**config.mk**
```make
export PLATFORM = ihp-sg13g2
export DESIGN_NAME = text_console_ctrl_flat
export DESIGN_NICKNAME = d
export VERILOG_FILES = /design/src/rtl/text_console_ctrl_if.sv /design/src/rtl/text_console_ctrl.sv /design/src/flat_wrapper.sv
export SDC_FILE = /design/constraint.sdc
export NUM_CORES = 1
export LEC_CHECK = 0
export BUFFER_PORTS_ARGS = -buffer_cell sg13g2_buf_2
export CAP_MARGIN = 20
export CORE_AREA = 20 20 160 163
export DETAILED_ROUTE_END_ITERATION = 16
export DIE_AREA = 0 0 180 183
export PLACE_DENSITY = 0.67
export SLEW_MARGIN = 10
export SYNTH_ARGS = -nofsm -noshare
export SYNTH_HDL_FRONTEND = slang
export SYNTH_SLANG_ARGS = --single-unit
```
**constraint.sdc**
```tcl
create_clock -name clk -period 1.61 [get_ports clk]
set_input_delay 0.2415 -clock clk [delete_from_list [all_inputs] [get_ports clk]]
set_output_delay 0.2415 -clock clk [all_outputs]
set_load 0.02 [all_outputs]
```
**src/rtl/text_console_ctrl_if.sv**
```systemverilog
`default_nettype none
// ============================================================================
// Module   : text_console_ctrl_if
// Purpose  : Bundles the byte-stream input handshake (valid/ready), the video
//            RAM write port and the cursor/status outputs of the text console
//            write-side sequencer.
// Ports    : in_data/in_valid   byte source -> controller
//            in_ready           controller -> byte source
//            ram_din/ram_we/ram_waddr  controller -> video RAM write port
//            cur_col/cur_row    cursor position
//            busy               screen clear in progress
// Modports : master = byte source / observer side, slave = controller side
// Revision : 1.0 - initial release
// ============================================================================
interface text_console_ctrl_if #(
  parameter int ADDR_W = 13
);
  logic [7:0]        in_data;
  logic              in_valid;
  logic              in_ready;
  logic [7:0]        ram_din;
  logic              ram_we;
  logic [ADDR_W-1:0] ram_waddr;
  logic [6:0]        cur_col;
  logic [5:0]        cur_row;
  logic              busy;

  modport master (
    output in_data, in_valid,
    input  in_ready, ram_din, ram_we, ram_waddr, cur_col, cur_row, busy
  );

  modport slave (
    input  in_data, in_valid,
    output in_ready, ram_din, ram_we, ram_waddr, cur_col, cur_row, busy
  );
endinterface
`default_nettype wire

```
**src/rtl/text_console_ctrl.sv**
```systemverilog
`default_nettype none
// ============================================================================
// Module   : text_console_ctrl
// Purpose  : Write-side sequencer for a COLS x ROWS text video RAM. Accepts a
//            byte stream, interprets printable characters and CR/LF/BS/FF
//            control codes, tracks the cursor and drives the RAM write port.
//            FF blanks the whole RAM, one cell per cycle.
// Ports    : clk   system clock (also RAM write clock)
//            rst   synchronous active-high reset
//            bus   text_console_ctrl_if.slave (byte input handshake, RAM
//                  write port, cursor and busy outputs)
// Config   : CLEAR_ON_RESET_EN - when defined, leaving reset starts a full
//            screen clear before the first byte is accepted; otherwise the
//            controller comes out of reset idle and the RAM is left untouched.
// Revision : 1.0 - initial release
// ============================================================================
module text_console_ctrl #(
  parameter int         COLS     = 80,
  parameter int         ROWS     = 60,
  parameter int         RAM_SIZE = COLS * ROWS,
  parameter int         ADDR_W   = $clog2(RAM_SIZE),
  parameter logic [7:0] BLANK    = 8'h20
) (
  input  wire logic          clk,
  input  wire logic          rst,
  text_console_ctrl_if.slave bus
);

  typedef enum logic [0:0] {
    ST_IDLE  = 1'b0,
    ST_CLEAR = 1'b1
  } state_t;

`ifdef CLEAR_ON_RESET_EN
  localparam state_t c_reset_state = ST_CLEAR;
`else
  localparam state_t c_reset_state = ST_IDLE;
`endif

  localparam logic [6:0]        c_col_last  = 7'(COLS - 1);
  localparam logic [5:0]        c_row_last  = 6'(ROWS - 1);
  localparam logic [ADDR_W-1:0] c_addr_last = ADDR_W'(RAM_SIZE - 1);
  localparam logic [ADDR_W:0]   c_cols_ext  = (ADDR_W+1)'(COLS);
  localparam logic [ADDR_W:0]   c_size_ext  = (ADDR_W+1)'(RAM_SIZE);

  localparam logic [7:0] c_cr = 8'h0D;
  localparam logic [7:0] c_lf = 8'h0A;
  localparam logic [7:0] c_bs = 8'h08;
  localparam logic [7:0] c_ff = 8'h0C;

  state_t            r_state, w_state_nxt;
  logic [6:0]        r_col,   w_col_nxt;
  logic [5:0]        r_row,   w_row_nxt;
  // Linear cell address of the cursor (row*COLS + col), maintained
  // incrementally so no multiplier is needed.
  logic [ADDR_W-1:0] r_lin,   w_lin_nxt;
  logic [ADDR_W-1:0] r_clr,   w_clr_nxt;
  logic [ADDR_W-1:0] r_waddr, w_waddr_nxt;
  logic [7:0]        r_din,   w_din_nxt;
  logic              r_we,    w_we_nxt;

  logic              w_ready;
  logic              w_accept;
  logic              w_printable;
  logic [ADDR_W:0]   w_lf_sum;
  logic [ADDR_W-1:0] w_lf_lin;

  assign w_ready     = (r_state == ST_IDLE) & ~rst;
  assign w_accept    = bus.in_valid & w_ready;
  assign w_printable = (bus.in_data >= 8'h20) && (bus.in_data <= 8'h7E);

  // LF moves one full row down; the address wraps modulo RAM_SIZE so the
  // bottom row feeds back to the top row at the same column.
  assign w_lf_sum = {1'b0, r_lin} + c_cols_ext;
  assign w_lf_lin = (w_lf_sum >= c_size_ext) ? ADDR_W'(w_lf_sum - c_size_ext)
                                             : ADDR_W'(w_lf_sum);

  // --------------------------------------------------------------------------
  // State register and datapath registers
  // --------------------------------------------------------------------------
  always_ff @(posedge clk) begin
    if (rst) begin
      r_state <= c_reset_state;
      r_col   <= '0;
      r_row   <= '0;
      r_lin   <= '0;
      r_clr   <= '0;
      r_waddr <= '0;
      r_din   <= '0;
      r_we    <= 1'b0;
    end else begin
      r_state <= w_state_nxt;
      r_col   <= w_col_nxt;
      r_row   <= w_row_nxt;
      r_lin   <= w_lin_nxt;
      r_clr   <= w_clr_nxt;
      r_waddr <= w_waddr_nxt;
      r_din   <= w_din_nxt;
      r_we    <= w_we_nxt;
    end
  end

  // --------------------------------------------------------------------------
  // Next-state and next-output logic
  // --------------------------------------------------------------------------
  always_comb begin
    w_state_nxt = r_state;
    w_col_nxt   = r_col;
    w_row_nxt   = r_row;
    w_lin_nxt   = r_lin;
    w_clr_nxt   = r_clr;
    w_waddr_nxt = r_waddr;   // address and data hold between writes
    w_din_nxt   = r_din;
    w_we_nxt    = 1'b0;

    case (r_state)
      ST_IDLE: begin
        w_clr_nxt = '0;
        if (w_accept) begin
          if (w_printable) begin
            w_we_nxt    = 1'b1;
            w_din_nxt   = bus.in_data;
            w_waddr_nxt = r_lin;
            if (r_col == c_col_last) begin
              w_col_nxt = '0;
              if (r_row == c_row_last) begin
                // Bottom-right cell: wrap to the top-left, no scrolling.
                w_row_nxt = '0;
                w_lin_nxt = '0;
              end else begin
                w_row_nxt = r_row + 6'd1;
                w_lin_nxt = r_lin + ADDR_W'(1);
              end
            end else begin
              w_col_nxt = r_col + 7'd1;
              w_lin_nxt = r_lin + ADDR_W'(1);
            end
          end else begin
            case (bus.in_data)
              c_cr: begin
                w_col_nxt = '0;
                w_lin_nxt = r_lin - ADDR_W'(r_col);
              end
              c_lf: begin
                w_row_nxt = (r_row == c_row_last) ? 6'd0 : r_row + 6'd1;
                w_lin_nxt = w_lf_lin;
              end
              c_bs: begin
                // Backspace only moves the cursor; the cell is not erased.
                if (r_col != 7'd0) begin
                  w_col_nxt = r_col - 7'd1;
                  w_lin_nxt = r_lin - ADDR_W'(1);
                end
              end
              c_ff: begin
                w_state_nxt = ST_CLEAR;
              end
              default: ;  // unsupported bytes are consumed and dropped
            endcase
          end
        end
      end

      ST_CLEAR: begin
        w_we_nxt    = 1'b1;
        w_din_nxt   = BLANK;
        w_waddr_nxt = r_clr;
        if (r_clr == c_addr_last) begin
          w_state_nxt = ST_IDLE;
          w_col_nxt   = '0;
          w_row_nxt   = '0;
          w_lin_nxt   = '0;
          w_clr_nxt   = '0;
        end else begin
          w_clr_nxt = r_clr + ADDR_W'(1);
        end
      end

      default: begin
        w_state_nxt = ST_IDLE;
      end
    endcase
  end

  // --------------------------------------------------------------------------
  // Outputs
  // --------------------------------------------------------------------------
  assign bus.in_ready  = w_ready;
  assign bus.ram_din   = r_din;
  assign bus.ram_we    = r_we;
  assign bus.ram_waddr = r_waddr;
  assign bus.cur_col   = r_col;
  assign bus.cur_row   = r_row;
  // Gated by rst so status reads idle while reset is held, whatever the
  // reset state of the sequencer.
  assign bus.busy      = (r_state == ST_CLEAR) & ~rst;

endmodule
`default_nettype wire
```
**src/flat_wrapper.sv**
```systemverilog
// flat-port wrapper written by rule: the top's interface ports become plain ports
module text_console_ctrl_flat 
#(
  parameter int         COLS     = 80,
  parameter int         ROWS     = 60,
  parameter int         RAM_SIZE = COLS * ROWS,
  parameter int         ADDR_W   = $clog2(RAM_SIZE),
  parameter logic [7:0] BLANK    = 8'h20
)
  (clk, rst, bus_in_data, bus_in_valid, bus_in_ready, bus_ram_din, bus_ram_we, bus_ram_waddr, bus_cur_col, bus_cur_row, bus_busy);
  text_console_ctrl_if #(.ADDR_W(ADDR_W)) bus_i ();
  input  wire logic clk;
  input  wire logic rst;
  input wire logic [$bits(bus_i.in_data)-1:0] bus_in_data;
  input wire logic [$bits(bus_i.in_valid)-1:0] bus_in_valid;
  output wire logic [$bits(bus_i.in_ready)-1:0] bus_in_ready;
  output wire logic [$bits(bus_i.ram_din)-1:0] bus_ram_din;
  output wire logic [$bits(bus_i.ram_we)-1:0] bus_ram_we;
  output wire logic [$bits(bus_i.ram_waddr)-1:0] bus_ram_waddr;
  output wire logic [$bits(bus_i.cur_col)-1:0] bus_cur_col;
  output wire logic [$bits(bus_i.cur_row)-1:0] bus_cur_row;
  output wire logic [$bits(bus_i.busy)-1:0] bus_busy;
  assign bus_i.in_data = bus_in_data;
  assign bus_i.in_valid = bus_in_valid;
  assign bus_in_ready = bus_i.in_ready;
  assign bus_ram_din = bus_i.ram_din;
  assign bus_ram_we = bus_i.ram_we;
  assign bus_ram_waddr = bus_i.ram_waddr;
  assign bus_cur_col = bus_i.cur_col;
  assign bus_cur_row = bus_i.cur_row;
  assign bus_busy = bus_i.busy;
  text_console_ctrl #(.COLS(COLS), .ROWS(ROWS), .RAM_SIZE(RAM_SIZE), .ADDR_W(ADDR_W), .BLANK(BLANK)) u_core (.clk(clk), .rst(rst), .bus(bus_i));
endmodule
```
**ihp-sg13g2_excerpts/config.mk**
```make
# Excerpt of ihp-sg13g2/config.mk
# A value set with ?= is a default, which the design's own settings replace.
export DONT_USE_CELLS += \
sg13g2_lgcp_1 \
sg13g2_sighold \
sg13g2_slgcp_1 \
sg13g2_dfrbp_2
export IO_PLACER_V ?= Metal2
export IO_PLACER_H ?= Metal3
export MIN_ROUTING_LAYER    ?= Metal2
export MAX_ROUTING_LAYER    ?= Metal5
```
**ihp-sg13g2_excerpts/tech.lef**
```lef
# Excerpt of ihp-sg13g2/lef/sg13g2_tech.lef
LAYER Metal2
  TYPE ROUTING ;
  DIRECTION VERTICAL ;
  PITCH 0.48 ;
  WIDTH 0.20 ;
END Metal2
LAYER Metal3
  TYPE ROUTING ;
  DIRECTION HORIZONTAL ;
  PITCH 0.42 ;
  WIDTH 0.20 ;
END Metal3
LAYER Metal4
  TYPE ROUTING ;
  DIRECTION VERTICAL ;
  PITCH 0.48 ;
  WIDTH 0.20 ;
END Metal4
LAYER Metal5
  TYPE ROUTING ;
  DIRECTION HORIZONTAL ;
  PITCH 0.42 ;
  WIDTH 0.20 ;
END Metal5
# Excerpt of ihp-sg13g2/lef/sg13g2_stdcell.lef
SITE CoreSite
  CLASS CORE ;
  SIZE 0.48 BY 3.78 ;
END CoreSite
```
**ihp-sg13g2_excerpts/setRC.tcl**
```tcl
# Excerpt of ihp-sg13g2/setRC.tcl
# kohm/um and pF/um, for estimates until the routed wires are extracted.
set_layer_rc -layer Metal2 -resistance 2.53519E-03 -capacitance 1.69121E-04
set_layer_rc -layer Metal3 -resistance 1.54329E-03 -capacitance 1.82832E-04
set_layer_rc -layer Metal4 -resistance 6.31424E-04 -capacitance 1.66454E-04
set_layer_rc -layer Metal5 -resistance 6.84051E-04 -capacitance 8.57431E-05
set_wire_rc -signal -resistance 2.07259E-03 -capacitance 1.73072E-04
set_wire_rc -clock -resistance 2.48603E-03 -capacitance 1.44812E-04
```
**ihp-sg13g2_excerpts/cells.lib**
```liberty
/* Parts of the Liberty data used for synthesis and timing (excerpt, values as in the source).
   Cells: for some kinds of gate, the type with the most total area after synthesis of the first
   run. Some cells of the worst setup path after layout of the first run are included. Some of that
   path's arcs have their delay table, with only the index points near the path's slews and loads.
   Of an arc's conditions, only those that set its delay on the path are kept. Everything else is
   left out. */
/* ihp-sg13g2/lib/sg13g2_stdcell_typ_1p20V_25C.lib */
library (sg13g2_stdcell_typ_1p20V_25C) {
  delay_model : table_lookup;
  capacitive_load_unit (1,pf);
  leakage_power_unit : "1pW";
  time_unit : "1ns";
  voltage_unit : "1V";
  nom_temperature : 25;
  nom_voltage : 1.2;
  operating_conditions (sg13g2_stdcell_typ_1p20V_25C) {
    process : 1;
    temperature : 25;
    voltage : 1.2;
  }
  lu_table_template (TIMING_DELAY_7x7ds1) {
    variable_1 : input_net_transition;
    variable_2 : total_output_net_capacitance;
  }
  cell (sg13g2_a21oi_1) {
    area : 9.072;
    cell_leakage_power : 114.477;
    pin (Y) {
      direction : "output";
      function : "!((A1*A2)+B1)";
    }
    pin (A1) {
      direction : "input";
      capacitance : 0.00301392;
    }
    pin (A2) {
      direction : "input";
      capacitance : 0.00304949;
    }
    pin (B1) {
      direction : "input";
      capacitance : 0.00287829;
    }
  }
  cell (sg13g2_a22oi_1) {
    area : 10.8486;
    pin (Y) {
      direction : "output";
      function : "!((A1*A2)+(B1*B2))";
      timing () {
        related_pin : "B1";
        timing_sense : negative_unate;
        timing_type : combinational;
        when : "(A1 * !A2)";
        cell_fall (TIMING_DELAY_7x7ds1) {
          index_1 ("0.0186, 0.0966");
          index_2 ("0.001, 0.0234");
          values ( \
            "0.0392895, 0.132523", \
            "0.0650739, 0.169775" \
          );
        }
      }
      timing () {
        related_pin : "B2";
        timing_sense : negative_unate;
        timing_type : combinational;
        when : "(A1 * !A2)";
        cell_rise (TIMING_DELAY_7x7ds1) {
          index_1 ("0.0186, 0.0966");
          index_2 ("0.001, 0.0234");
          values ( \
            "0.0488768, 0.181292", \
            "0.0767183, 0.216653" \
          );
        }
      }
    }
    pin (A1) {
      direction : "input";
      capacitance : 0.00310361;
    }
    pin (A2) {
      direction : "input";
      capacitance : 0.00309569;
    }
    pin (B1) {
      direction : "input";
      capacitance : 0.00303787;
    }
    pin (B2) {
      direction : "input";
      capacitance : 0.00301539;
    }
  }
  cell (sg13g2_buf_4) {
    area : 14.5152;
    pin (X) {
      direction : "output";
      function : "A";
      timing () {
        related_pin : "A";
        timing_sense : positive_unate;
        timing_type : combinational;
        cell_fall (TIMING_DELAY_7x7ds1) {
          index_1 ("0.0186, 0.0966, 0.174");
          index_2 ("0.001, 0.0936");
          values ( \
            "0.0624446, 0.126646", \
            "0.0998451, 0.165055", \
            "0.124525, 0.191821" \
          );
        }
      }
    }
    pin (A) {
      direction : "input";
      capacitance : 0.00370215;
    }
  }
  cell (sg13g2_dfrbpq_1) {
    area : 48.9888;
    cell_leakage_power : 510.516;
    pin (Q) {
      direction : "output";
      function : "IQ";
    }
    pin (CLK) {
      direction : "input";
      capacitance : 0.00276968;
    }
    pin (D) {
      direction : "input";
      capacitance : 0.00141962;
    }
    pin (RESET_B) {
      direction : "input";
      capacitance : 0.00508666;
    }
    ff (IQ,IQN) {
      clear : "RESET_B'";
      clocked_on : "CLK";
      next_state : "D";
    }
  }
  cell (sg13g2_nand2_1) {
    area : 7.2576;
    cell_leakage_power : 81.2456;
    pin (Y) {
      direction : "output";
      function : "!(A*B)";
    }
    pin (A) {
      direction : "input";
      capacitance : 0.00288593;
    }
    pin (B) {
      direction : "input";
      capacitance : 0.00297812;
    }
  }
  cell (sg13g2_nor2_1) {
    area : 7.2576;
    cell_leakage_power : 82.9235;
    pin (Y) {
      direction : "output";
      function : "!(A+B)";
    }
    pin (A) {
      direction : "input";
      capacitance : 0.00304068;
    }
    pin (B) {
      direction : "input";
      capacitance : 0.00291906;
    }
  }
  cell (sg13g2_o21ai_1) {
    area : 9.072;
    pin (Y) {
      direction : "output";
      function : "!((A1+A2)*B1)";
      timing () {
        related_pin : "B1";
        timing_sense : negative_unate;
        timing_type : combinational;
        when : "(!A1 * A2)";
        cell_fall (TIMING_DELAY_7x7ds1) {
          index_1 ("0.0186, 0.0966");
          index_2 ("0.001, 0.0234");
          values ( \
            "0.0305325, 0.125421", \
            "0.0513187, 0.164905" \
          );
        }
      }
    }
    pin (A1) {
      direction : "input";
      capacitance : 0.00337155;
    }
    pin (A2) {
      direction : "input";
      capacitance : 0.0033406;
    }
    pin (B1) {
      direction : "input";
      capacitance : 0.00320963;
    }
  }
  cell (sg13g2_or4_1) {
    area : 14.5152;
    pin (X) {
      direction : "output";
      function : "(A+B+C+D)";
      timing () {
        related_pin : "A";
        timing_sense : positive_unate;
        timing_type : combinational;
        cell_fall (TIMING_DELAY_7x7ds1) {
          index_1 ("0.0186, 0.0966");
          index_2 ("0.001, 0.0234");
          values ( \
            "0.186325, 0.273292", \
            "0.21251, 0.299456" \
          );
        }
      }
    }
    pin (A) {
      direction : "input";
      capacitance : 0.00258785;
    }
    pin (B) {
      direction : "input";
      capacitance : 0.00249715;
    }
    pin (C) {
      direction : "input";
      capacitance : 0.00246439;
    }
    pin (D) {
      direction : "input";
      capacitance : 0.00238229;
    }
  }
}
```
Word level (Yosys, flattened, before mapping)
Index checks and enable logic that the tools add are counted.
{ "totals": {"out_inout_bits": 37, "inputBits": 11, "reg_bits": 62, "wordCells": 85} }
{ "classes": {"add_sub_neg": 9, "n_bitwise": 5, "n_lt_le_gt_ge": 3, "eq_ne": 15, "muxes": 39, "reduce_logical": 6} }
{ "ops": {"columns": ["operator", "n"], "rows": [
  ["2-to-1 mux 13 bit", 10],
  ["one-hot mux 13 bit (2 select lines)", 3],
  ["one-hot mux 13 bit (3 select lines)", 1],
  ["2-to-1 mux 6 bit", 6],
  ["2-to-1 mux 7 bit", 5],
  ["== test 8 x 4 -> 1 bit, second input constant", 4],
  ["one-hot mux 7 bit (2 select lines)", 2],
  ["adder 13 x 1 -> 13 bit, second input constant", 2],
  ["2-to-1 mux 8 bit", 2],
  ["one-hot mux 8 bit (2 select lines)", 1],
  ["adder 13 x 7 -> 14 bit, second input constant", 1],
  [">= comparator 14 x 13 -> 1 bit, second input constant", 1],
  ["== test 13 bit, second input constant", 1],
  ["subtractor 13 x 1 -> 13 bit, second input constant", 1],
  ["subtractor 13 bit, second input constant", 1],
  ["subtractor 13 x 7 -> 13 bit", 1],
  ["one-hot mux 6 bit (2 select lines)", 1],
  ["AND reduction 4 bit", 3],
  [">= comparator 8 x 6 -> 1 bit, second input constant", 1],
  ["less-or-equal comparator 8 x 7 -> 1 bit, second input constant", 1],
  ["inequality test 4 x 3 -> 1 bit, second input constant", 2],
  ["adder 7 x 1 -> 7 bit, second input constant", 1],
  ["== test 7 bit, second input constant", 1],
  ["nonzero test 7 bit", 1],
  ["14 further kinds", 24]
]} }

Logic depth before layout (Yosys ltp)
Gate-level depths: netlist of the first run.
{ "depth": {"ltp_word": 7, "mapped_depth": 12, "mapped_depth_nobuf": 9} }

Least setup slack after synthesis of the first run
OpenSTA, ideal clock, no wires.
{ "synth_path": {"path_type": "in2reg", "from": "input bus_in_data[6]", "to": "register u_core.r_lin[5]", "setup_ns": 0.119, "setup_slack_ns": -0.151, "n_path_buf": 3, "required_time_ns": 1.491, "arrival_time_ns": 1.642, "path_stages": 12, "path_cell_list": "or4_1 > buf_4 > or4_1 > buf_2 > buf_8 > a22oi_1 > o21ai_1 > a21oi_1 > o21ai_1 > a221oi_1 > mux2_1 > a21o_1"} }
{ "synth_via": {"elab_chain_len": 5, "word_cells_on_any_way": 13, "classes_between": "2 x order compare; 5 x eq/ne; 4 x mux; 2 x reduce/logical"} }
{ "synth_lines": {"columns": ["item", "line_no", "text"], "rows": [
  ["start: declaration", "flat_wrapper.sv:14", "input wire logic [$bits(bus_i.in_data)-1:0] bus_in_data;"],
  [">= comparator 8 x 6 -> 1 bit, or another cell as far along", "text_console_ctrl.sv:70", "assign w_printable = (bus.in_data >= 8'h20) && (bus.in_data <= 8'h7E);"],
  ["logical AND 1 bit or one-hot mux 13 bit (3 select lines) (tied branches)", "text_console_ctrl.sv:70, text_console_ctrl.sv:139", null],
  ["2-to-1 mux 13 bit", "text_console_ctrl.sv:120", "if (w_printable) begin"],
  ["2-to-1 mux 13 bit", "text_console_ctrl.sv:119", "if (w_accept) begin"],
  ["one-hot mux 13 bit (2 select lines)", "text_console_ctrl.sv:116", "case (r_state)"],
  ["end signal: assignment", "text_console_ctrl.sv:95", "r_lin <= w_lin_nxt;"],
  ["end: declaration", "text_console_ctrl.sv:56", "logic [ADDR_W-1:0] r_lin, w_lin_nxt;"]
]} }
Parallel ways exist; a longest one is shown, timed or not. The select of a mux whose other input is x is not followed.
A chain may end at the register's enable or synchronous reset.

Worst setup path in the final report of the first run
{ "layout_path": {"from": "input bus_in_data[7]", "to": "register u_core.r_lin[7]"} }
The elaborated chain is that of the path after synthesis.

The excerpt's cells in the synthesized netlist of the first run
{ "synth_cells_by_type": {"columns": ["lib_cell", "n", "total_area_um2"], "rows": [
  ["dfrbpq_1", 62, 3037.3],
  ["nor2_1", 105, 762.0],
  ["a21oi_1", 72, 653.2],
  ["nand2_1", 57, 413.7],
  ["o21ai_1", 43, 390.1],
  ["a22oi_1", 24, 260.4],
  ["or4_1", 6, 87.1],
  ["buf_4", 5, 72.6],
  ["types not in the excerpt (27)", 290, 2930.3],
  ["total", 664, 8606.6]
]} }

Slew, load and delay along the final worst setup path of the first run
Loads are pin plus wire capacitance. Wire resistance can move a delay away from a plain table lookup.
{ "layout_launch": {"path_type": "in2reg", "port_arrival_ns": 0.2415} }
{ "layout_arcs": {"columns": ["lib_cell", "pins", "edge_in_out", "input_wire_delay_ns", "in_slew_ns", "output_load_pF", "cell_delay_ns"], "rows": [
  ["buf_2", "A -> X", "fall -> fall", 0.0001, 0.0001, 0.0066, 0.0599],
  ["or4_1", "A -> X", "fall -> fall", 0.0000, 0.0227, 0.0204, 0.2628],
  ["or4_1", "D -> X", "fall -> fall", 0.0004, 0.1017, 0.0151, 0.2227],
  ["buf_4", "A -> X", "fall -> fall", 0.0002, 0.0812, 0.0349, 0.1160],
  ["a22oi_1", "B2 -> Y", "fall -> rise", 0.0004, 0.0415, 0.0042, 0.0763],
  ["o21ai_1", "B1 -> Y", "rise -> fall", 0.0000, 0.0747, 0.0039, 0.0593],
  ["buf_2", "A -> X", "fall -> fall", 0.0000, 0.0612, 0.0230, 0.1104],
  ["a21o_1", "A2 -> X", "fall -> fall", 0.0006, 0.0478, 0.0140, 0.1498],
  ["a221oi_1", "B2 -> Y", "fall -> rise", 0.0002, 0.0590, 0.0147, 0.2452],
  ["or3_1", "A -> X", "rise -> rise", 0.0001, 0.2510, 0.0050, 0.1661],
  ["a22oi_1", "B1 -> Y", "rise -> fall", 0.0001, 0.0390, 0.0043, 0.0601],
  ["o21ai_1", "B1 -> Y", "fall -> rise", 0.0000, 0.0608, 0.0025, 0.0448]
]} }
{ "layout_capture": {"arrival_time_ns": 1.8170, "required_time_ns": 1.7727, "setup_slack_ns": -0.0444} }

==> results list, run 1 <==
- TritonCTS built the clock tree.
- For this configuration, the core starts out at a cell density of 0.441.
* Number of global-route vias before repair: 5,241
- The share of total power dissipated in sequential elements is 0.477.
* Count of input and output buffers: 47
- Hold-critical path depth: 4
* Number of routed nets with antenna violations: 0
- Chip width: between 150 and 200 um
- The worst register-to-register path has a depth of 11.
- Transition at the pin with the smallest max-transition slack: 263 ps
- Worst EP required: 1770 ps
- Entering global routing, the biggest net connects 17 pins.
- Of all nets on the critical path, the largest fanout is 8.
* Hold Startpoint: bus_in_data[2]
- CTS Buf Count: 17
- Setup repair after global routing could not meet its margin everywhere.
- The worst pin sits at a relative slew slack of 0.895.
- Across the run, the number of max-cap violations was 0.
- Derived from the worst setup path, the maximum achievable clock frequency is 604 MHz.
* Power Dens Cells: 386 nW/um2
- The synthesized netlist occupies a cell area of about 8600 um2.
* Launch point of the critical path: bus_in_data[7]
* Fin nets: 938
* Synthesized area divided by synthesized cell count: 13.0 um2
* Total grt overflow: 0
- Path type of the worst min-delay path: input port to register
- Final Hold Viols: 0
- Synthesized flop and latch total: between 60 and 70
- The largest individual stage delay along the critical path comes from the cell sg13g2_or4_1.
* Vias per std cell: a little under 6
- STA puts the critical path data arrival time at 1820 ps.
- Between clock sinks in the finished design, the worst skew comes to between 7 and 8 ps.
- Summing all multi-input logic gate instances after layout gives about 5000 um2.
- Clock-pin slew was measured on the worst setup and hold paths at 30 ps.
- H-tree Lvls: 4
- The tree is rooted in a sg13g2_buf_8.
* Iteration count of the initial detailed-routing pass: 5
* Die Ht: between 150 and 200 um
- Clk Latency, worst-skew pair: 300 ps
- Capturing element type of the critical path: register
* Wire length reported by the detailed router: 21.1 mm
- The worst register-to-register path ends at u_core.r_lin[7].
* Metal4 wire len: roughly 1.2 mm
* Distinct cells, synth: 35
- Total track usage: 0.0839
- WL Metal2: 10.8 mm
- Placeable Area: 19,500 um2
- The flow ran to the end, but the final reports show violations.
- Startpoint-to-endpoint class of the critical path: input port to register
* Total power draw: around 4400 uW
- In the synthesized netlist, the number of instances is between 600 and 700.
- The initial antenna violation count was 0.
* Routability congestion estimate: 0.522
- Fill cells in the final layout number approximately 1,100.
- Highest ir drop seen on vdd: 16,100 uV
* Diodes inserted: 0
- In this run the critical register-to-register path is launched from u_core.bus.cur_col[1].
- Clock network power share: 0.468
* Yosys Warn Count: 1
- Internal power component: 3680 uW
- Net Sw Frac: 0.167
- DP Worst Slack: -334 ps
* Number of core rows: 37
- For hold timing, the worst endpoint is u_core.r_state.
* Total number of tap cells: 0
* I/O pin count: 48
- Static leakage power: approximately 0.57 uW
* Half-perimeter wire length of the detailed placement result: 16.5 mm
- Footprint of the flip-flops and latches: 3040 um2
* Sw Pwr: 736 uW
* Most common library cell in the layout ignoring fill and taps: sg13g2_buf_1
* DRC violation count after routing: 0
- The die covers 32,900 um2.
- STA classifies the critical path startpoint as an input port.
* Via count: 5,496
* Reg-to-reg setup timing slack: 0 ps
* Failing checks: max-fanout violations, negative setup slack
* Avg WL per Cell: 22.8 um
- Fraction of layout cells with a size suffix above 1: 0.148
* Final worst path period share: 1.03
- The clock passes through at most 2 buffers.
- Detailed routing placed a total of just under 9 mm of wire on Metal3.
* Wire length of the first global-routing pass: 32.3 mm
- Maximum cell stage delay along the critical path: 260 ps
- Fin crit period: 1650 ps
* Cell chain of the critical path: buf_2 > or4_1 > or4_1 > buf_4 > a22oi_1 > o21ai_1 > buf_2 > a21o_1 > a221oi_1 > or3_1 > a22oi_1 > o21ai_1
- Fin. max-slew vios: 0
- From synthesis to final layout, the design area changed by 32.9%.
- Sequential element share of the synthesized area: 0.353
- Finish-stage setup viols: 1
- Sink count of the clock tree: between 60 and 70
- Share of total power in combinational logic: 0.056
* Setup TNS Final: -44.4 ps
* Most frequent cells in the layout: sg13g2_buf_1 (160), sg13g2_nor2_1 (103), sg13g2_buf_2 (79)
- Worst setup margin: -44.4 ps
* Max-fanout violation count: 1
* Initial DRC Count: 430
-- how the worst max path moves through the flow --
stage	cells after the start	end	slack, ps
after global placement	11	u_core.r_lin[10]	-260
after global routing	12	u_core.r_lin[8]	-100
after CTS	12	u_core.r_lin[10]	10
after detailed placement	10	u_core.r_lin[4]	-330
after floorplan	12	u_core.r_lin[5]	-140
final	12	u_core.r_lin[7]	-40
-- worst max-delay path: cells and delay by family --
family / cells / cell delay, ps
simple gates: 3 / 650
compound gates: 6 / 640
buf+inv: 3 / 290
-- state kept, by name, summed over array words and instances (netlist names) --
signal                cells
u_core.r_lin             13
u_core.bus.ram_waddr     13
u_core.bus.cur_row        6
u_core.bus.ram_we         1
u_core.r_clr             13
u_core.r_state            1
u_core.bus.cur_col        7
u_core.bus.ram_din        8
-- metrics by stage --
stage               cells  area (um2)   util  hold slack (ps)
finish                927       11400  0.586              252
global route          927       11400  0.586              249
CTS                   910       11100  0.571              238
detailed placement    886       10300  0.528              295
global placement      886       10300  0.528              289
floorplan             725        9050      -              279
-- layer usage --
metal / share of wire / GRT usage
Metal4: 0.059 / 0.00152
Metal5: 0.0044 / 0.000631
Metal3: 0.42 / 0.129
Metal2: 0.51 / 0.215
-- timing repair --
action,4_1_cts,5_1_grt
pin swaps,5,28
gates cloned,0,0
setup endpoints to repair,9,23
gates resized for setup,3,34
hold buffers,0,0
setup buffers,5,17
-- cells by family (layout without fill, tap and decap cells) --
kind of cell / Yosys count / in the layout / share of synthesized area
AND/OR/NAND/NOR: 309 / 309 / 0.311
AO/OA/AOI/OAI: 164 / 164 / 0.191
buffers and inverters: 95 / 297 / 0.0826
flip-flops: 62 / 62 / 0.353
XOR/XNOR: 24 / 24 / 0.0405
multiplexers: 9 / 9 / 0.0213
other: 1 / 62 / 0.000843
-- synth_stat cells --
master	instances	share of area
sg13g2_a21o_1	12	0.018
sg13g2_a21oi_1	72	0.076
sg13g2_a221oi_1	13	0.022
sg13g2_a22oi_1	24	0.030
sg13g2_and2_1	27	0.028
sg13g2_and3_1	5	0.0074
sg13g2_and3_2	1	0.0015
sg13g2_and4_1	2	0.0034
sg13g2_buf_1	48	0.040
sg13g2_buf_2	12	0.013
sg13g2_buf_4	5	0.0084
sg13g2_buf_8	1	0.0027
sg13g2_dfrbpq_1	62	0.35
sg13g2_inv_1	29	0.018
sg13g2_mux2_1	8	0.017
sg13g2_mux4_1	1	0.0044
sg13g2_nand2_1	57	0.048
sg13g2_nand2b_1	10	0.011
sg13g2_nand3_1	23	0.024
sg13g2_nand3b_1	2	0.0030
sg13g2_nand4_1	17	0.022
sg13g2_nor2_1	105	0.089
sg13g2_nor2_2	1	0.0013
sg13g2_nor2b_1	6	0.0063
sg13g2_nor3_1	26	0.027
sg13g2_nor3_2	1	0.0019
sg13g2_nor4_1	9	0.011
sg13g2_nor4_2	2	0.0051
sg13g2_o21ai_1	43	0.045
sg13g2_or2_1	6	0.0063
sg13g2_or3_1	3	0.0044
sg13g2_or4_1	6	0.010
sg13g2_tiehi	1	0.00084
sg13g2_xnor2_1	17	0.029
sg13g2_xor2_1	7	0.012
-- area by class of cell --
cell class | count | area share
Timing Repair Buffer | 249 | 0.179
Clock buffer | 17 | 0.0655
Multi-Input combinational cell | 506 | 0.435
Tie cell | 62 | 0.0393
Inverter | 29 | 0.0140
Sequential cell | 62 | 0.266
Clock inverter | 2 | 0.000951
-- power groups by stage --
stage	clock, uW	combinational (uW)	sequential [uW]
5_1_grt	2170	271	2100
2_1_floorplan	0	138	2130
6_report	2070	246	2110
4_1_cts	2100	233	2100
3_5_place_dp	0	228	2120
3_3_place_gp	0	225	2120
Note: power is estimated with default switching activity, not from simulation.
==> run 2, diff against run 1 <==
PLACE_DENSITY = 0.65   (was 0.67)
clock period = 1.9 ns   (was 1.61 ns; I/O delays follow)
==> results list, run 2 (synthesis results as in run 1) <==
- In this run the count of I/O pins placed on the die edge is 48.
- Starting density of the core: 0.441
- Path type of the worst min-delay path: input port to register
- Wire length of the first global-routing pass: 32.1 mm
* Die Footprint: 32,900 um2
- The count of nets left with antenna violations once routing finished came out at 0.
* Maximum number of pins on one net before global-route repair: 17
- Broken down by cell family, the worst path's largest delay share belongs to simple AND/OR/NAND/NOR gates.
- For this run, design rule violations remaining after detail routing come to 0.
- Transition at the pin with the smallest max-transition slack: 372 ps
- Max-capacitance violation count: 0
- Avg WL per Cell: ~24 um
- For the worst setup path, the data required time is 2060 ps.
- The worst hold path begins at bus_in_data[2].
- In the final timing run, aggregate negative setup slack is 0 ps.
- Summed over all nets, the half-perimeter wirelength after detailed placement is between 15 and 20 mm.
- Most common library cell in the layout ignoring fill and taps: sg13g2_buf_1
- RSZ-0062 raised after global routing: false
- Along the worst path, the maximum fanout reaches 8.
* Count of input and output buffers: 47
* Launch point of the critical path: u_core.bus.cur_col[0]
* Arrival @ worst endpoint: roughly 1900 ps
- Subtracting the final worst setup slack from the clock period gives 1770 ps.
* Failing checks: max-fanout violations
* Capturing element type of the critical path: register
- Finish-stage setup viols: 0
* Final worst path period share: 0.934
- After the first detailed-routing iteration, the DRC count stood at between 400 and 500.
- Clk Latency, worst-skew pair: 300 ps
* Chip width: 180 um
- Via count: 5,116
* Highest ir drop seen on vdd: 14,200 uV
* Startpoint-to-endpoint class of the critical path: register to register
- By instance count, the cell type seen most on the critical path is sg13g2_buf_2.
- Placeable Area: approximately 20,000 um2
- Routability congestion estimate: between 0.5 and 0.6
- The first TritonRoute pass finished after 4 iterations.
- Fin nets: between 800 and 900
- Maximum clock skew at final layout: about 11 ps
* Number of global-route vias before repair: slightly above 5,000
* Post-CTS Repair Setup Buffers: 0
- Die Ht: about 180 um
- Area grow syn2layout: 23.0%
- Antenna violations before repair: 0
- STA classifies the critical path startpoint as a register.
* Clk pin slew, worst setup/hold paths: ~30 ps
- Traced cell by cell, the critical path runs through nor3_1 > nand3_1 > nor4_1 > a221oi_1 > buf_2 > buf_2 > and3_1 > a21oi_1 > a22oi_1 > o21ai_1.
* Total power draw: 3720 uW
- Worst-case headroom to the max-slew limit: 0.852
- After global routing the overflow that remains totals 0.
* Source of the worst register-to-register timing path: u_core.bus.cur_col[0]
- CTS saw 62 sinks.
- The repair_antennas step left the layout with diodes totalling 0.
- Total number of tap cells: 0
* CTS Buf Count: 17
* Fraction of layout cells with a size suffix above 1: 0.0960
- Maximum cell stage delay along the critical path: approximately 230 ps
* Root Driver: sg13g2_buf_8
- Hold repair after CTS inserted 0 buffers.
- Gates resized during post-CTS repair numbered 0.
- The slowest stage of the critical path belongs to the cell sg13g2_dfrbpq_1.
- In this run the power density over the cells is 352 nW/um2.
* Achievable frequency: 564 MHz
- The clock passes through at most 2 buffers.
* Total track usage: 0.0837
* Outcome: complete, but fails checks
* Wire length reported by the detailed router: 19.9 mm
* Max-fanout violation count: 1
- Static leakage power: 0.606 uW
- TritonCTS built the clock tree.
* H-tree Lvls: 4
- Most frequent cells in the layout: sg13g2_buf_1 (107), sg13g2_nor2_1 (105), sg13g2_a21oi_1 (72)
- The total count of hold-check failures in the final report came to 0.
- Dividing the detail-routed via count by the number of cells gives ~6.1.
- Worst path bufs/invs: 2
- Row generation in the floorplan step produced 37 rows.
* Fin. max-slew vios: 0
-- run 2: per-layer routing --
| metal | global-route usage | wire [um] |
|---|---|---|
| Metal4 | 0.00193 | 987 |
| Metal3 | 0.130 | 8670 |
| Metal2 | 0.213 | 10200 |
| Metal5 | 0 | 14 |
-- run 2: stage by stage --
stage / instances / worst slack [ps] / hold WS (ps) / utilization / cell area (um2)
3_3_place_gp: 822 / -28.9 / 296 / 0.501 / 9790
3_5_place_dp: 822 / -104 / 289 / 0.501 / 9790
2_1_floorplan: 725 / 95.9 / 279 / - / 9050
6_report: 844 / 126 / 238 / 0.542 / 10600
5_1_grt: 844 / 14.4 / 243 / 0.542 / 10600
4_1_cts: 841 / 140 / 225 / 0.540 / 10600
-- run 2: path summary, 6_finish.rpt --
kind | end | slack (ps) | depth (start not counted)
worst max-delay path | u_core.r_lin[11] | 130 | 10
worst min register to register | u_core.bus.ram_din[0] | 300 | 2
worst min-delay path | u_core.bus.ram_din[2] | 240 | 3
worst max register to register | u_core.r_lin[11] | 130 | 10
-- run 2: cell type report --
cell class                      count  area (um2)
Multi-Input combinational cell    506        4850
Sequential cell                    62        3040
Inverter                           29         158
Clock buffer                       17         749
Clock inverter                      2        10.9
Timing Repair Buffer              166        1330
Tie cell                           62         450
Fill cell                        1159        8950
-- run 2: where the power goes --
group	total [uW]	internal [uW]	switching, uW
combinational	183	61.6	122
clock	1750	1260	493
sequential	1780	1780	4.82
total	3720	3100	620
-- run 2: tightest hold or removal path, delay by kind of cell --
family          cells  cell delay, ps
simple gates        1              50
buf+inv             1              80
compound gates      1              70
==> run 3, diff against run 2 <==
REMOVE_ABC_BUFFERS = 1   (was unset)
TNS_END_PERCENT = 50   (was unset)
==> results list, run 3 (synthesis results as in run 1) <==
* Fin crit period: 1770 ps
* Source of the worst register-to-register timing path: u_core.bus.cur_col[4]
- Root Driver: sg13g2_buf_8
- Failing checks: max-fanout violations
- Hold Startpoint: bus_in_data[2]
* Power Dens Cells: 354 nW/um2
- Placeable Area: 19,500 um2
- For this block, the initial DRC count from the detailed router was 310.
- Iteration count of the initial detailed-routing pass: 4
- Number of global-route vias before repair: 4,881
* Static leakage power: 0.605 uW
* Max-fanout violation count: 1
- In this run, post-CTS hold repair placed 0 buffers.
* Diodes inserted: 0
* Starting density of the core: 0.441
- At the pin with the least slew margin, the transition time is 319 ps.
* Sw Pwr: 610 uW
- For this run, the total global-route usage over all layers was measured as 0.0803.
- Achievable frequency: 565 MHz
- Part of the total power dissipated in sequential elements: 0.481
- Wire length of the first global-routing pass: 30.8 mm
- Of the cells placed in the final design, the portion with a size suffix greater than 1 is 0.0963.
- Sink count of the clock tree: 62
- Wire length reported by the detailed router: 19.3 mm
- Most frequent cells in the layout: sg13g2_nor2_1 (105), sg13g2_buf_1 (96), sg13g2_a21oi_1 (72)
- Path type of the worst min-delay path: input port to register
* Arrival @ worst endpoint: 1930 ps
- 48 I/O pins were placed.
- Net Sw Frac: 0.164
- Internal power component: 3100 uW
- WL Metal2: about 10 mm
- Capturing element type of the critical path: register
- The total count of hold-check failures in the final report is 0.
- Clk Latency, worst-skew pair: 300 ps
- Via count: 4,994
- Max-capacitance violation count: 0
* Fin. max-slew vios: 0
- Outcome: complete, but fails checks
- Worst-case headroom to the max-slew limit: 0.873
- Maximum number of pins on one net before global-route repair: 17
- The congestion estimate from routability-driven global placement came to 0.533.
- Count of input and output buffers: 47
- TritonCTS created 17 clock buffers.
- The floorplan has 37 rows.
* Total grt overflow: 0
- Along the worst path, the maximum fanout reaches 7.
* Setup TNS Final: 0 ps
- The share of total power dissipated in the clock network is 0.471.
* Startpoint-to-endpoint class of the critical path: register to register
- Chip width: around 180 um
* Die Ht: 183 um
* Final worst path period share: 0.931
- Across the VDD grid, the largest voltage drop is 3360 uV.
* Finish-stage setup viols: 0
- Area grow syn2layout: 21.9%
- Worst EP required: between 2000 and 2500 ps
* Half-perimeter wire length of the detailed placement result: 15.4 mm
- Antenna violations before repair: 0
- DRC violation count after routing: 0
- The clock arrives with 13.8 ps of skew.
- The clock passes through at most 2 buffers.
- Before CTS, the worst setup slack after placement is -33.8 ps.
- Total length of routed Metal3 wires: around 8.6 mm
- The H-tree was split into 4 levels.
- Using the TritonRoute via totals, the vias-per-cell ratio works out to 6.01.
- Number of routed nets with antenna violations: 0
- Fin nets: 842
- Metal4 wire len: 730 um
- Die Footprint: 32,900 um2
- After clock tree synthesis, the clock-pin slew on the worst setup and hold paths is 30 ps.
- The most critical setup path has its startpoint at u_core.bus.cur_col[4].
* Avg WL per Cell: between 20 and 25 um
- TritonCTS built the clock tree.
* Share of total power in combinational logic: 0.049
- The design received a total of 0 well taps at floorplan.
- Worst setup margin: 132 ps
- STA classifies the critical path startpoint as a register.
- Leaving out fill and tap cells, the most frequent cell in the layout is sg13g2_nor2_1.
==> run 3: cell types whose count changed in the layout (fill, tap and decap cells not counted) <==
cell	change
sg13g2_buf_1	-11
sg13g2_buf_2	-2
sg13g2_nor3_2	+1
sg13g2_nor3_1	-1
==> run 3: final timing paths <==
check / cells past startpoint / slack, ps / endpoint
max: 10 / 130 / u_core.r_lin[10]
min: 3 / 250 / u_core.r_state
max reg2reg: 10 / 130 / u_core.r_lin[10]
min reg2reg: 2 / 300 / u_core.bus.ram_din[2]
==> run 3: stage by stage <==
| stage | util | hold slack (ps) | cells | cell area [um2] | power, uW |
|---|---|---|---|---|---|
| 2_1_floorplan | - | 279 | 659 | 8500 | 1890 |
| 3_3_place_gp | 0.498 | 287 | 812 | 9730 | 1970 |
| 5_1_grt | 0.537 | 240 | 831 | 10500 | 3820 |
| 4_1_cts | 0.537 | 225 | 831 | 10500 | 3740 |
| 3_5_place_dp | 0.498 | 292 | 812 | 9730 | 1970 |
| 6_report | 0.537 | 247 | 831 | 10500 | 3710 |
==> run 3: critical path: stages, from the launching register on <==
cell and delay, ps:
sg13g2_dfrbpq_1 240, sg13g2_buf_1 170, sg13g2_inv_1 120, sg13g2_a22oi_1 120
sg13g2_nand2_1 70, sg13g2_o21ai_1 180, sg13g2_a21oi_1 130, sg13g2_o21ai_1 230
sg13g2_mux2_1 170, sg13g2_nand4_1 120, sg13g2_a21oi_1 90
==> run 3: layer usage <==
| layer | vias up | GRT usage | share of wire |
|---|---|---|---|
| Metal1 | 2609 | - | - |
| Metal4 | 2 | 0.00207 | 0.038 |
| Metal2 | 2243 | 0.201 | 0.51 |
| Metal5 | - | 0 | 0.00010 |
| Metal3 | 140 | 0.127 | 0.45 |
==> run 3: repair_timing <==
item,4_1_cts,5_1_grt
setup endpoints to repair,0,7
setup buffers,0,0
gates resized for setup,0,1
==> run 3: area by class of cell <==
type                    instances  area (um2)
clock buffers                  17         749
clock inverters                 2        10.9
fillers                      1205        9040
inverters                      29         158
multi-input cells             506        4860
flip-flops and latches         62        3040
tie cells                      62         450
repair buffers                153        1230
==> run 3: power groups by stage <==
stage,logic [uW],registers [uW],clock network [uW]
3_5_place_dp,175,1800,0
5_1_grt,200,1780,1830
6_report,180,1780,1750
2_1_floorplan,89.4,1800,0
4_1_cts,176,1780,1780
3_3_place_gp,173,1800,0
